==> src/rtl/pdm_pkg.sv <==
// Shared types and arithmetic helpers for the multi-channel PDM modulator.
package pdm_pkg;

    typedef enum logic {
        ORDER_1 = 1'b0,
        ORDER_2 = 1'b1
    } order_e;

    function automatic int maxp(input int w);
        return (1 << (w - 1)) - 1;
    endfunction

    function automatic int minn(input int w);
        return -(1 << (w - 1));
    endfunction

    // Adds two values and clamps the result to a w-bit signed range.
    function automatic int sat_add(input int a, input int b, input int w);
        int s;
        s = a + b;
        if (s > maxp(w)) return maxp(w);
        if (s < minn(w)) return minn(w);
        return s;
    endfunction

endpackage

==> src/rtl/pdm_channel_core.sv <==
// One channel's sigma-delta integrators: first order in i2 alone, or second order with
// saturating i1/i2. Integrators clear on a mode change and stay at zero while disabled.
module pdm_channel_core
    import pdm_pkg::*;
#(
    parameter int WIDTH = 8
) (
    input  logic                    clk_in,
    input  logic                    rst_in,
    input  logic                    tick_in,
    input  logic                    enable_in,
    input  logic                    mode_change_in,
    input  order_e                  order_in,
    input  logic signed [WIDTH-1:0] level_in,
    output logic                    pdm_out
);

    logic signed [WIDTH+1:0] i1_q, i1_d;
    logic signed [WIDTH+3:0] i2_q, i2_d;
    logic signed [WIDTH:0]   acc_cur;
    logic                    y;
    int                      fb, acc, i1n, i2n;

    always_comb begin
        y       = ~i2_q[WIDTH+3];
        fb      = y ? maxp(WIDTH) : minn(WIDTH);
        acc_cur = i2_q[WIDTH:0];
        acc     = 0;
        i1n     = 0;
        i2n     = 0;
        i1_d    = i1_q;
        i2_d    = i2_q;
        if (!enable_in) begin
            i1_d = '0;
            i2_d = '0;
        end else if (tick_in) begin
            if (mode_change_in) begin
                i1_d = '0;
                i2_d = '0;
            end else if (order_in == ORDER_1) begin
                // First order reuses i2 as a sign-extended WIDTH+1 bit accumulator.
                acc  = int'(acc_cur) + int'(level_in) - fb;
                i2_d = acc[WIDTH+3:0];
                i1_d = '0;
            end else begin
                i1n  = sat_add(int'(i1_q), int'(level_in) - fb, WIDTH + 2);
                i2n  = sat_add(int'(i2_q), i1n - fb, WIDTH + 4);
                i1_d = i1n[WIDTH+1:0];
                i2_d = i2n[WIDTH+3:0];
            end
        end
        pdm_out = enable_in & y;
    end

    always_ff @(posedge clk_in) begin
        if (rst_in) begin
            i1_q <= '0;
            i2_q <= '0;
        end else begin
            i1_q <= i1_d;
            i2_q <= i2_d;
        end
    end

endmodule

==> src/rtl/pdm_multi.sv <==
// N-channel PDM: channel-addressed double-buffered sample staging, coherent commit on
// the sample tick, sticky underrun flags and one modulator core per channel.
module pdm_multi
    import pdm_pkg::*;
#(
    parameter int NUM_CH  = 2,
    parameter int WIDTH   = 8,
    parameter int CH_BITS = (NUM_CH > 1) ? $clog2(NUM_CH) : 1
) (
    input  logic                    clk_in,
    input  logic                    rst_in,
    input  logic                    tick_in,
    input  logic                    order_in,
    input  logic [NUM_CH-1:0]       enable_in,
    input  logic                    sample_valid_in,
    input  logic [CH_BITS-1:0]      sample_chan_in,
    input  logic signed [WIDTH-1:0] sample_data_in,
    output logic                    sample_ready_out,
    input  logic                    underrun_clear_in,
    output logic [NUM_CH-1:0]       underrun_out,
    output logic [NUM_CH-1:0]       pdm_out
);

    logic signed [WIDTH-1:0] staged_q [NUM_CH];
    logic signed [WIDTH-1:0] staged_d [NUM_CH];
    logic signed [WIDTH-1:0] level_q  [NUM_CH];
    logic signed [WIDTH-1:0] level_d  [NUM_CH];
    logic [NUM_CH-1:0]       pending_q, pending_d;
    logic [NUM_CH-1:0]       underrun_q, underrun_d;
    order_e                  mode_q, mode_d;
    logic                    chan_ok, sel_pending, accept, mode_change;

    always_comb begin
        chan_ok     = (int'(sample_chan_in) < NUM_CH);
        sel_pending = 1'b0;
        for (int unsigned c = 0; c < NUM_CH; c++) begin
            if (sample_chan_in == CH_BITS'(c)) sel_pending = pending_q[c];
        end
        sample_ready_out = chan_ok ? (~sel_pending | tick_in) : 1'b1;
        accept           = sample_valid_in & sample_ready_out & chan_ok;
        mode_change      = tick_in & (order_e'(order_in) != mode_q);
        mode_d           = tick_in ? order_e'(order_in) : mode_q;
        underrun_d       = underrun_q & ~{NUM_CH{underrun_clear_in}};
        pending_d        = pending_q;
        for (int unsigned c = 0; c < NUM_CH; c++) begin
            staged_d[c] = staged_q[c];
            level_d[c]  = level_q[c];
            if (tick_in) begin
                if (pending_q[c]) begin
                    level_d[c]   = staged_q[c];
                    pending_d[c] = 1'b0;
                end else if (enable_in[c]) begin
                    underrun_d[c] = 1'b1;
                end
            end
            // A same-cycle write lands after the commit, so the old value moves to level.
            if (accept && sample_chan_in == CH_BITS'(c)) begin
                staged_d[c]  = sample_data_in;
                pending_d[c] = 1'b1;
            end
        end
    end

    always_ff @(posedge clk_in) begin
        if (rst_in) begin
            for (int unsigned c = 0; c < NUM_CH; c++) begin
                staged_q[c] <= '0;
                level_q[c]  <= '0;
            end
            pending_q  <= '0;
            underrun_q <= '0;
            mode_q     <= ORDER_1;
        end else begin
            for (int unsigned c = 0; c < NUM_CH; c++) begin
                staged_q[c] <= staged_d[c];
                level_q[c]  <= level_d[c];
            end
            pending_q  <= pending_d;
            underrun_q <= underrun_d;
            mode_q     <= mode_d;
        end
    end

    assign underrun_out = underrun_q;

    for (genvar g = 0; g < NUM_CH; g++) begin : g_ch
        pdm_channel_core #(.WIDTH(WIDTH)) u_core (
            .clk_in         (clk_in),
            .rst_in         (rst_in),
            .tick_in        (tick_in),
            .enable_in      (enable_in[g]),
            .mode_change_in (mode_change),
            .order_in       (mode_q),
            .level_in       (level_q[g]),
            .pdm_out        (pdm_out[g])
        );
    end

endmodule

==> config.mk <==
export PLATFORM = asap7
export DESIGN_NAME = pdm_multi
export DESIGN_NICKNAME = d
export VERILOG_FILES = /design/src/rtl/pdm_pkg.sv /design/src/rtl/pdm_channel_core.sv /design/src/rtl/pdm_multi.sv
export SDC_FILE = /design/constraint.sdc
export NUM_CORES = 1
export LEC_CHECK = 0
export ABC_AREA = 1
export BUFFER_PORTS_ARGS = -buffer_cell BUFx2_ASAP7_75t_R
export CAP_MARGIN = 5
export CORE_MARGIN = 1.2
export CORE_UTILIZATION = 40
export CORNER = TC
export CTS_BUF_LIST = BUFx16f_ASAP7_75t_R
export CTS_CLUSTER_SIZE = 14
export DETAILED_ROUTE_END_ITERATION = 16
export GPL_TIMING_DRIVEN = 0
export PLACE_DENSITY_LB_ADDON = 0.2
export SLEW_MARGIN = 10
export SYNTH_ARGS = -nofsm -noshare
export SYNTH_HDL_FRONTEND = slang
export SYNTH_SLANG_ARGS = --single-unit
export TNS_END_PERCENT = 1
==> constraint.sdc <==
# times in ps, capacitances in fF
create_clock -name clk_in -period 2060 [get_ports clk_in]
set_input_delay 0 -clock clk_in [delete_from_list [all_inputs] [get_ports clk_in]]
set_output_delay 0 -clock clk_in [all_outputs]
set_load 3 [all_outputs]
**After elaboration in Yosys (flattened, before gate mapping)**

Memories as Yosys holds them, arrays and structs flattened.
Cells that the tools add are included.
W data, S select, Z words.

- Register bits: 49
- Bits in writable memories: 32
- Memories: 2

Memory list:

| name | depth | width | read ports | clocked after memory_dff | write ports | line | text |
|---|---|---|---|---|---|---|---|
| level_q | 2 | 8 | 2 | 0 | 2 | pdm_multi.sv:26 | `logic signed [WIDTH-1:0] level_q [NUM_CH];` |
| staged_q | 2 | 8 | 2 | 0 | 2 | pdm_multi.sv:24 | `logic signed [WIDTH-1:0] staged_q [NUM_CH];` |

- Add/sub/neg operators: 12
- Order comparisons: 8
- Equality and inequality tests: 1
- Multiplexer cells: 101
- Bitwise logic cells: 17
- Reduce and logical (&&, ||, !) cells: 6

Operator list:

| cell | count |
|---|---|
| $mux W32 | 16 |
| $mux W12 | 10 |
| $mux W8 | 10 |
| $add A10 B32 Y32 | 2 |
| $add A12 B32 Y32 | 2 |
| $gt A32 B10 Y1 const B | 2 |
| $gt A32 B12 Y1 const B | 2 |
| $lt A32 B10 Y1 const B | 2 |
| $lt A32 B12 Y1 const B | 2 |
| $sub A32 B32 Y32 | 2 |
| $sub A8 B32 Y32 | 2 |
| $mux W1 | 57 |
| $mux W10 | 4 |
| $sub A12 B12 Y12 | 2 |
| $mux W11 | 2 |
| $add A9 B8 Y10 | 2 |
| $mux W9 | 2 |
| $not A1 Y1 | 6 |
| $or A1 B1 Y1 | 5 |
| $and A1 B1 Y1 | 4 |
| $reduce_bool A2 Y1 | 2 |
| $reduce_or A2 Y1 | 2 |
| $and A2 B2 Y2 | 1 |
| $logic_and A1 B1 Y1 | 2 |
| other kinds (2) | 2 |

**Longest topological paths before layout**

Gate-level depths: netlist of run 1.

- Word-level depth: 37
- Depth in mapped cells: 30

**Hierarchy**

A second synthesis of run 1 with hierarchy kept.

- Cell total of the unflattened synthesis: 1004
- Area, all modules: 120.679 um2

By module, submodules not included:

| module | times used | cells each | area an instance (um2) | seq. area each (um2) |
|---|---|---|---|---|
| pdm_channel_core at g_ch[0].u_core | 1 | 405 | 47.356 | 6.415 |
| pdm_channel_core at g_ch[1].u_core | 1 | 403 | 47.050 | 6.415 |
| pdm_multi | 1 | 196 | 26.273 | 10.789 |

**Worst setup path before layout of run 1**

No wires, ideal clock.

- Kind: register to register
- From: reg g_ch[1].u_core.i2_q[11]
- To: reg g_ch[1].u_core.i2_q[10]
- Arrival time: 1031.3 ps
- Data required time: 2039.3 ps
- Path slack: 1008.1 ps
- Cell stages (with the launch flop): 31
- Clock period less this slack: 1051.9 ps
- Cell sequence: DFFHQNx1 > BUFx12f > INVx1 > FAx1 > INVx1 > FAx1 > INVx1 > AO21x1 > AOI21x1 > OAI21x1 > NAND2x1 > NAND2x2 > NOR2x1 > INVx1 > AO21x1 > FAx1 > OR2x2 > NAND2x1 > OA211x2 > NOR2x1 > NAND2x1 > AO21x1 > NOR2x1 > OA22x2 > AO21x1 > NAND2x1 > XNOR2x2 > NAND2x1 > AOI21x1 > OAI21x1 > AOI21x1

RTL lines:

| what | line | text |
|---|---|---|
| start: declaration | pdm_channel_core.sv:19 | `logic signed [WIDTH+3:0] i2_q, i2_d;` |
| start signal: assignment | pdm_channel_core.sv:61 | `i2_q <= i2_d;` |

==> results of run 1 <==
[worst max path at each step]
stage / start / endpoint / slack (ps) / cells after the start
2_1_floorplan: g_ch[1].u_core.i2_q[11] / g_ch[1].u_core.i2_q[10] / 1008 / 30
3_3_place_gp: g_ch[1].u_core.i2_q[11] / g_ch[1].u_core.i2_q[10] / 904 / 30
3_5_place_dp: g_ch[0].u_core.i2_q[11] / g_ch[0].u_core.i2_q[10] / 1091 / 26
4_1_cts: g_ch[1].u_core.i2_q[11] / g_ch[1].u_core.i2_q[10] / 1090 / 30
5_1_grt: g_ch[1].u_core.i2_q[11] / g_ch[1].u_core.i2_q[10] / 1047 / 30
6_report: g_ch[1].u_core.i2_q[11] / g_ch[1].u_core.i2_q[10] / 1089 / 30
[layer usage]
metal,up-vias,part of all wire (%),track usage [%]
M1,3160,-,-
M7,-,0,0
M6,0,0,0
M2,4549,43,18.75
M3,305,50,15.87
M4,13,6.6,1.284
M5,0,0.76,1.011
[layout make-up]
| type | instances | share of cell area [%] |
|---|---|---|
| clock inverters | 5 | 0.7042 |
| repair buffers | 40 | 2.465 |
| multi-input cells | 708 | 64.28 |
| inverters | 175 | 6.054 |
| well taps | 124 | 2.817 |
| flip-flops and latches | 81 | 18.40 |
| plain buffers | 41 | 2.533 |
| clock buffers | 11 | 2.749 |
[cells by family (layout without fill, tap and decap cells)]
kind of cell | Yosys count | in the layout
and+or+nand+nor | 289 | 289
AOI/OAI and AO/OA | 267 | 267
buffers and inverters | 216 | 272
xor gates and xnor gates | 89 | 89
DFF | 81 | 81
adders and majority gates | 63 | 63
[power breakdown]
part | internal, uW | leakage, uW | total (uW) | switching [uW]
clock network | 38.0 | 0.00620 | 60.6 | 22.6
logic | 41.4 | 0.0950 | 89.5 | 48.0
registers | 49.5 | 0.0179 | 50.9 | 1.39
total | 129 | 0.119 | 201 | 72.0
[metrics by stage]
step,total power (uW),cell area [sq um],hold WS [ps],setup WS [ps]
floorplan,132.2,117.1,10.84,1008
global placement,141.0,122.1,30.02,904.0
detailed placement,141.2,122.4,30.20,1091
CTS,201.9,128.4,1.232,1090
global route,207.8,128.4,4.885,1047
finish,201.0,128.4,4.504,1089
[cell usage after synthesis (all sizes together), types with 40 or more instances]
| cell | count | area, sq um |
|---|---|---|
| OAI21 | 40 | 4.666 |
| BUF | 41 | 3.251 |
| NAND2 | 118 | 11.02 |
| AND2 | 50 | 4.374 |
| INV | 175 | 7.757 |
| AOI21 | 70 | 8.165 |
| NOR2 | 69 | 6.036 |
| OA21 | 59 | 6.022 |
| AO21 | 42 | 3.674 |
| DFFHQN | 81 | 23.62 |
| FA | 58 | 11.84 |
| XOR2 | 66 | 10.61 |
[registers in the layout, indices dropped and copies added (netlist names)]
register          count
g_ch.u_core.i1_q     20
g_ch.u_core.i2_q     24
level_q              16
mode_q                1
pending_q             2
staged_q             16
underrun_out          2
[tightest hold or removal path, delay by kind of cell]
family,cells,cell delay (ps)
simple gates,1,28
buf+inv,1,25
compound gates,1,9
[repair_timing]
item,4_1_cts,5_1_grt
endpoints found under the setup margin,0,0
endpoints found under the hold margin,19,0
hold buffers,21,0
==> results.yml, run 1 <==
placed_design:
  io_buffers: 18
  dpl.cell_count: 1148
  place_congestion: 0.5774
  dpl.hpwl_microns: 1950
yosys:
  yosys.area_share.simple_pct: 22.45
  netlist_area_sq_um: 117.1
  synthesis.nets: 1080
  synth_comb_area_leader: "compound AO/OA/AOI/OAI gates"
  synth_warnings: 1
  synthCells: 1005
  synthXorXnorAreaFrac_pct: 12.22
  ys_async_sr_fraction_pct: 0
  syn_area_per_cell_sq_um: 0.1166
  synth_ff_type: "DFFHQNx1"
  ys_ff_latch: 81
  yosysSeqAreaShare_pct: 20.16
  synth_compound_area_share_pct: 25.09
  synth_adder_area_share_pct: 10.67
  synth_cell_type_count: 37
floorplan:
  die-area_sq_um: 380.7
  rows: 62
  start_util_pct: 41.01
  fp.dieW_microns: 19.51
  die_h_microns: 19.51
  io_pins: 22
  core_sq_um: 285.7
clock_tree:
  clockBufferDepth: 2
  clk_latency_ps: 50
  cts-resized-gates: 0
  clk_pin_slew_ps: 12
  cts-buffers-inserted: 9
  root_buffer: "BUFx16f"
  post-cts-setup-buffers: 0
  cts.htree.levels: 3
  cts_sinks: 81
  cts_tree: "built"
detailed_routing:
  antenna_left: 0
  first_pass_iters: 4
  post_drt_wl_per_cell_microns: 1.993
  route.m3.wl_microns: 1180
  via_count: 8027
  wl_microns: 2362
  first_iter_violations: 162
  wl_m2_microns: 1006
  drc: 0
  routed_via_density: 6.774
  dr_wl_m4_microns: 157
final_layout:
  syn_to_final_growth_pct: 9.584
  drive_gt1_share_pct: 34.31
  final_common_cell: "INVx1"
  layout_common_cells: "INVx1, NAND2x1, DFFHQNx1"
  seq_area_sq_um: 23.62
  nFillCells: 1551
  final_nets: 1131
  final_util_pct: 44.94
  n_antenna_cell: 0
  multi_input_area_sq_um: 82.51
  stdcell_count: 1185
sta:
  final-setup-viol-count: 0
  drv_slew: 0
  fin_crit_sh_pct: 47.13
  fmax_mhz: 1030
  worst_pin_slew_ps: 159.9
  rsz0062_at_grt: "false"
  tns_ps: 0
  period_needed_ps: 970.8
  finalHoldViolations: 0
  clock_skew_ps: 5.067
  slew_headroom_pct: 50.03
worst_setup_path:
  cpMostUsedCell: "NAND2x1"
  r2r_cells: 30
  cp_data_required_time_ps: 2099
  arrival_ps: 1010
  path_class: "reg2reg"
  start_kind: "flip-flop"
  critPathCaptureType: "flip-flop"
  worstPathMaxFanout: 10
  path_delay_family: "compound AO/OA/AOI/OAI gates"
  r2r_end: "g_ch[1].u_core.i2_q[10]"
  slowest_stage: "FAx1"
  regToRegSetupSlack_ps: 1089
  crit_path_max_incr_delay_ps: 111
  critPathBufInv: 5
  reg2reg_from: "g_ch[1].u_core.i2_q[11]"
pwr:
  p_leak_uw: 0.1192
  powerDensity_nw_per_um2: 1566
  ir_worst_vdd_uv: 591.1
grt:
  grt_pass1_wl_microns: 3746
  gr-total-overflow: 0
  grt_max_degree: 27
  grt_usage_pct: 7.652
  grt_pass1_vias: 7366
min_path:
  whs_endpoint: "g_ch[1].u_core.i2_q[7]"
  holdPathStages: 3
  hp-start: "tick_in"
  hold_path_class: "in2reg"
job:
  drv_cap: 0
run_status:
  outcome: "finished clean"
No activity file was read; power rests on OpenSTA's default activity.
==> inputs of run 2 (changes only) <==
==> constraint.sdc (replaced) <==
# times in ps, capacitances in fF
create_clock -name clk_in -period 930 [get_ports clk_in]
set_input_delay 0 -clock clk_in [delete_from_list [all_inputs] [get_ports clk_in]]
set_output_delay 0 -clock clk_in [all_outputs]
set_load 3 [all_outputs]
==> results.yml, run 2 (synthesis gave the netlist of run 1 again) <==
clock_tree:
  cts-buffers-inserted: 9
  clk_latency_ps: 50
  root_buffer: "BUFx16f"
  clk_pin_slew_ps: 13
  cts_sinks: 81
  cts_tree: "built"
  cts.htree.levels: 3
  clockBufferDepth: 2
floorplan:
  fp.dieW_microns: 19.51
  core_sq_um: 285.7
  io_pins: 22
  die_h_microns: 19.51
  rows: 62
  start_util_pct: 41.01
  die-area_sq_um: 380.7
detailed_routing:
  antenna_left: 0
  via_count: 7990
  first_pass_iters: 4
  drc: 0
  routed_via_density: 6.703
  post_drt_wl_per_cell_microns: 1.988
  first_iter_violations: 162
  wl_microns: 2370
run_status:
  outcome: "finished clean"
worst_setup_path:
  slowest_stage: "DFFHQNx2"
  start_kind: "flip-flop"
  arrival_ps: 930
  cpMostUsedCell: "NAND2x1"
  worstPathMaxFanout: 23
  crit_path_max_incr_delay_ps: 87
  cp_data_required_time_ps: 969
  path_class: "reg2reg"
  critPathCaptureType: "flip-flop"
job:
  drv_cap: 0
sta:
  slew_headroom_pct: 64.31
  final-setup-viol-count: 0
  fin_crit_sh_pct: 95.81
  period_needed_ps: 891.0
  tns_ps: 0
  worst_pin_slew_ps: 114.2
  drv_slew: 0
  fmax_mhz: 1122
  hold_ws_ps: 5.235
  clock_skew_ps: 5.076
  finalHoldViolations: 0
final_layout:
  drive_gt1_share_pct: 34.93
  layout_common_cells: "INVx1, NAND2x1, DFFHQNx1"
  final_util_pct: 44.90
  syn_to_final_growth_pct: 9.497
  nFillCells: 1526
  final_nets: 1139
  fin_area_sq_um: 128.3
  regMostFlops: "g_ch.u_core.i2_q"
  n_antenna_cell: 0
  final_common_cell: "INVx1"
  largestRegisters: "g_ch.u_core.i2_q: 24 flops, g_ch.u_core.i1_q: 20 flops"
  largest_register_ffs: 24
grt:
  gr-total-overflow: 0
  grt_pass1_wl_microns: 3753
  grt_max_degree: 27
  grt_usage_pct: 7.685
  grt_pass1_vias: 7305
placed_design:
  place_congestion: 0.5730
  dpl.hpwl_microns: 1946
  postPlaceCellArea_sq_um: 122.1
  io_buffers: 18
pwr:
  ir_worst_vdd_uv: 1197
  powerDensity_nw_per_um2: 3393
  p_leak_uw: 0.1193
  power_uw: 435.1
min_path:
  hold_path_class: "in2reg"
## run 2: cell types whose count changed in the layout (fill, tap and decap cells not counted), sizes merged
cell     delta
BUF         +7
CKINVDC     -1
INV         +1
## run 2: area by class of cell
| class | instances | area (sq um) | area share [%] |
|---|---|---|---|
| buffer | 41 | 3.251 | 2.535 |
| multi-input combinational | 708 | 82.51 | 64.33 |
| tap | 124 | 3.616 | 2.819 |
| clock inverter | 5 | 0.3499 | 0.2728 |
| clock buffer | 10 | 3.208 | 2.501 |
| timing repair buffer | 48 | 3.616 | 2.819 |
| inverter | 175 | 8.063 | 6.286 |
| sequential | 81 | 23.65 | 18.44 |
## run 2: worst paths after layout
check,from,end,slack [ps],depth (start not counted)
max reg2reg,g_ch[1].u_core.i2_q[11],g_ch[1].u_core.i2_q[10],39,30
max,g_ch[1].u_core.i2_q[11],g_ch[1].u_core.i2_q[10],39,30
min,enable_in[1],g_ch[1].u_core.i1_q[1],5,3
min reg2reg,staged_q[0][13],level_q[0][13],73,2
## run 2: per-layer routing
metal	vias to the layer above	wire length [microns]	share of wire [%]	GRT usage [%]
M4	12	148	6.2	1.214
M2	4535	1045	44	19.25
M3	267	1152	49	15.42
M6	0	0	0	0
M5	0	23	0.97	1.296
M7	-	0	0	0
M1	3176	-	-	-
## run 2: power by group
group          internal (uW)  switching, uW
registers                110           3.07
logic                   93.6            107
clock network           75.5           45.9
## run 2: what timing repair did
| item | 4_1_cts | 5_1_grt |
|---|---|---|
| resized for setup | 4 | 6 |
| setup endpoints to repair | 14 | 12 |
| pin swaps | 4 | 2 |
| endpoints found under the hold margin | 21 | 0 |
| setup buffers | 5 | 3 |
| hold buffers | 22 | 0 |
## run 2: worst max-delay path: cells and delay by family, from the launching register on
family,cells,cell delay (ps)
AO/OA/AOI/OAI,11,256
AND/OR/NAND/NOR,10,199
adder cells (fa/ha/maj),3,152
buffers and inverters,5,136
flip-flops,1,87
XOR/XNOR,1,37
## run 2: metrics by stage
stage / worst slack, ps / instances
after global routing: -1.004 / 1192
after detailed placement: -80.17 / 1147
after floorplan: 19.01 / 1005
after CTS: -7.069 / 1189
final: 38.96 / 1192
after global placement: -78.29 / 1147
==> inputs of run 3 (changes only) <==
--- a/config.mk
+++ b/config.mk
@@ -5,11 +5,12 @@
 export SDC_FILE = /design/constraint.sdc
 export NUM_CORES = 1
 export LEC_CHECK = 0
-export ABC_AREA = 1
+export ABC_AREA = 0
 export BUFFER_PORTS_ARGS = -buffer_cell BUFx2_ASAP7_75t_R
 export CAP_MARGIN = 5
+export CORE_ASPECT_RATIO = 0.75
 export CORE_MARGIN = 1.2
-export CORE_UTILIZATION = 40
+export CORE_UTILIZATION = 55
 export CORNER = TC
 export CTS_BUF_LIST = BUFx16f_ASAP7_75t_R
 export CTS_CLUSTER_SIZE = 14
==> results.yml, run 3 <==
detailed_routing:
  routed_via_density: 7.802
  via_count: 9066
  drc: 0
  first_pass_iters: 4
  dr_wl_m4_microns: 302
  wl_m2_microns: 1126
  wl_microns: 2631
  post_drt_wl_per_cell_microns: 2.264
  antenna_left: 0
  route.m3.wl_microns: 1180
  first_iter_violations: 279
sta:
  period_needed_ps: 903.7
  fin_crit_sh_pct: 97.17
  rsz0062_at_grt: "true"
  final-setup-viol-count: 0
  worst_pin_slew_ps: 142.7
  fmax_mhz: 1107
  clock_skew_ps: 5.603
  drv_slew: 0
  slew_headroom_pct: 55.42
  finalHoldViolations: 0
yosys:
  synth_warnings: 1
  yosys.area.top_type_share_pct: 19.67
  syn_area_per_cell_sq_um: 0.1242
  ys_ff_latch: 81
  synthesis.nets: 1042
  ys_async_sr_fraction_pct: 0
  synthTopCellsByArea: "DFFHQNx1, FAx1, XNOR2x2, XOR2x2, AND2x2"
  netlist_area_sq_um: 120.1
  synth.most_common_cell: "INVx1"
  synth_cell_type_count: 45
  synth_common_cells: "INVx1, DFFHQNx1, AND2x2, XNOR2x2, AO21x1"
  synth_ff_type: "DFFHQNx1"
  yosysSeqAreaShare_pct: 19.67
  synthCells: 967
  synth_area_leader_cell: "DFFHQNx1"
floorplan:
  io_pins: 22
  core_sq_um: 211.3
  die_h_microns: 15.20
  fp.dieW_microns: 19.46
  die-area_sq_um: 295.7
  rows: 46
  start_util_pct: 56.84
grt:
  grt_pass1_vias: 7822
  gr-total-overflow: 0
  grt_max_degree: 27
  grt_usage_pct: 10.68
  grt_pass1_wl_microns: 4053
worst_setup_path:
  arrival_ps: 941
  worstPathMaxFanout: 26
  r2r_cells: 25
  cp_data_required_time_ps: 968
  start_kind: "flip-flop"
  path_class: "reg2reg"
  critPathCaptureType: "flip-flop"
final_layout:
  final_common_cell: "INVx1"
  largest_register_ffs: 24
  n_antenna_cell: 0
  drive_gt1_share_pct: 46.07
  nFillCells: 1072
  syn_to_final_growth_pct: 12.42
  fin_area_sq_um: 135.0
  stdcell_count: 1162
  largestRegisters: "g_ch.u_core.i2_q: 24 flops, g_ch.u_core.i1_q: 20 flops"
  regMostFlops: "g_ch.u_core.i2_q"
  multi_input_area_sq_um: 88.18
  seq_area_sq_um: 23.65
  final_nets: 1140
  layout_common_cells: "INVx1, DFFHQNx1, BUFx2"
clock_tree:
  cts-buffers-inserted: 9
  clk_pin_slew_ps: 12
  cts.htree.levels: 3
  root_buffer: "BUFx16f"
  cts_sinks: 81
  cts_tree: "built"
  clk_latency_ps: 51
  clockBufferDepth: 2
pwr:
  powerDensity_nw_per_um2: 3355
  ir_worst_vdd_uv: 1384
  p_leak_uw: 0.1337
run_status:
  outcome: "finished clean"
placed_design:
  place_congestion: 0.5843
  io_buffers: 21
  postPlaceCellArea_sq_um: 125.0
  dpl.hpwl_microns: 2025
  dpl.cell_count: 1080
min_path:
  holdPathStages: 3
  hold_path_class: "in2reg"
job:
  drv_cap: 0
## run 3: path summary, 6_finish.rpt
kind / end / from / slack (ps)
worst max-delay path: g_ch[1].u_core.i2_q[10] / g_ch[1].u_core.i2_q[11] / 26
worst min register to register: g_ch[1].u_core.i1_q[3] / g_ch[1].u_core.i1_q[3] / 72
worst max register to register: g_ch[1].u_core.i2_q[10] / g_ch[1].u_core.i2_q[11] / 26
worst min-delay path: staged_q[0][3] / sample_data_in[3] / 2
## run 3: cell type report
class | count | share of cell area, %
clock buffer | 10 | 2.376
clock inverter | 6 | 0.5832
timing repair inverter | 1 | 0.08640
buffer | 41 | 2.549
multi-input combinational | 721 | 65.32
timing repair buffer | 86 | 5.206
sequential | 81 | 17.52
inverter | 124 | 4.374
tap | 92 | 1.987
## run 3: stage by stage
stage	hold WS, ps	setup TNS, ps	total power, uW	util, %	worst slack [ps]
2_1_floorplan	-2.831	-2.871	290.8	-	-2.871
3_3_place_gp	23.08	-1529	311.1	59.18	-107.1
3_5_place_dp	23.68	-1732	312.1	59.18	-112.4
4_1_cts	0.1123	-25.61	447.6	62.64	-13.07
5_1_grt	1.296	-4.607	465.6	63.90	-4.607
6_report	1.679	0	453.0	63.90	26.34
## run 3: power by group
group | internal, uW | switching (uW) | total [uW] | leakage [uW]
clock | 77.4 | 49.7 | 127 | 0.00582
sequential | 109 | 3.47 | 113 | 0.0180
combinational | 106 | 107 | 213 | 0.110
## run 3: cell families (layout without fill, tap and decap cells)
group,after synthesis,count (layout),share of synthesized area (%)
fa+ha+maj,98,98,14.23
xor+xnor,103,103,13.79
compound gates,255,255,24.99
buf+inv,165,268,7.152
simple gates,265,265,20.17
flops,81,81,19.67
## run 3: worst max-delay path, cell delays in order, from the launching register on
cell      delay [ps]
DFFHQNx2          68
INVx3             23
BUFx16f           35
FAx1              66
INVx1             25
FAx1              41
MAJx2             37
AOI211x1          27
OA21x2            35
AO22x2            37
OR2x2             27
BUFx2             30
AO21x1            32
FAx1              62
BUFx3             27
FAx1              31
INVx1             17
MAJx2             30
MAJx2             32
AO221x1           33
AO222x2           46
NAND2x2           22
OR4x1             22
AND4x1            31
AO32x1            25
OA21x2            22
## run 3: per-layer routing
metal	vias to the layer above	part of all wire [%]	track usage, %
M1	3389	-	-
M2	5100	43	28.77
M3	549	45	19.39
M4	28	11	2.321
M5	0	0.84	1.316
M6	0	0	0
M7	-	0	0
## run 3: what timing repair did
item | 4_1_cts | 5_1_grt
resized for setup | 0 | 7
setup buffers | 27 | 25
hold endpoints to repair | 21 | 0
pin swaps | 15 | 14
gates cloned | 0 | 1
endpoints found under the setup margin | 24 | 23
hold buffers | 13 | 0
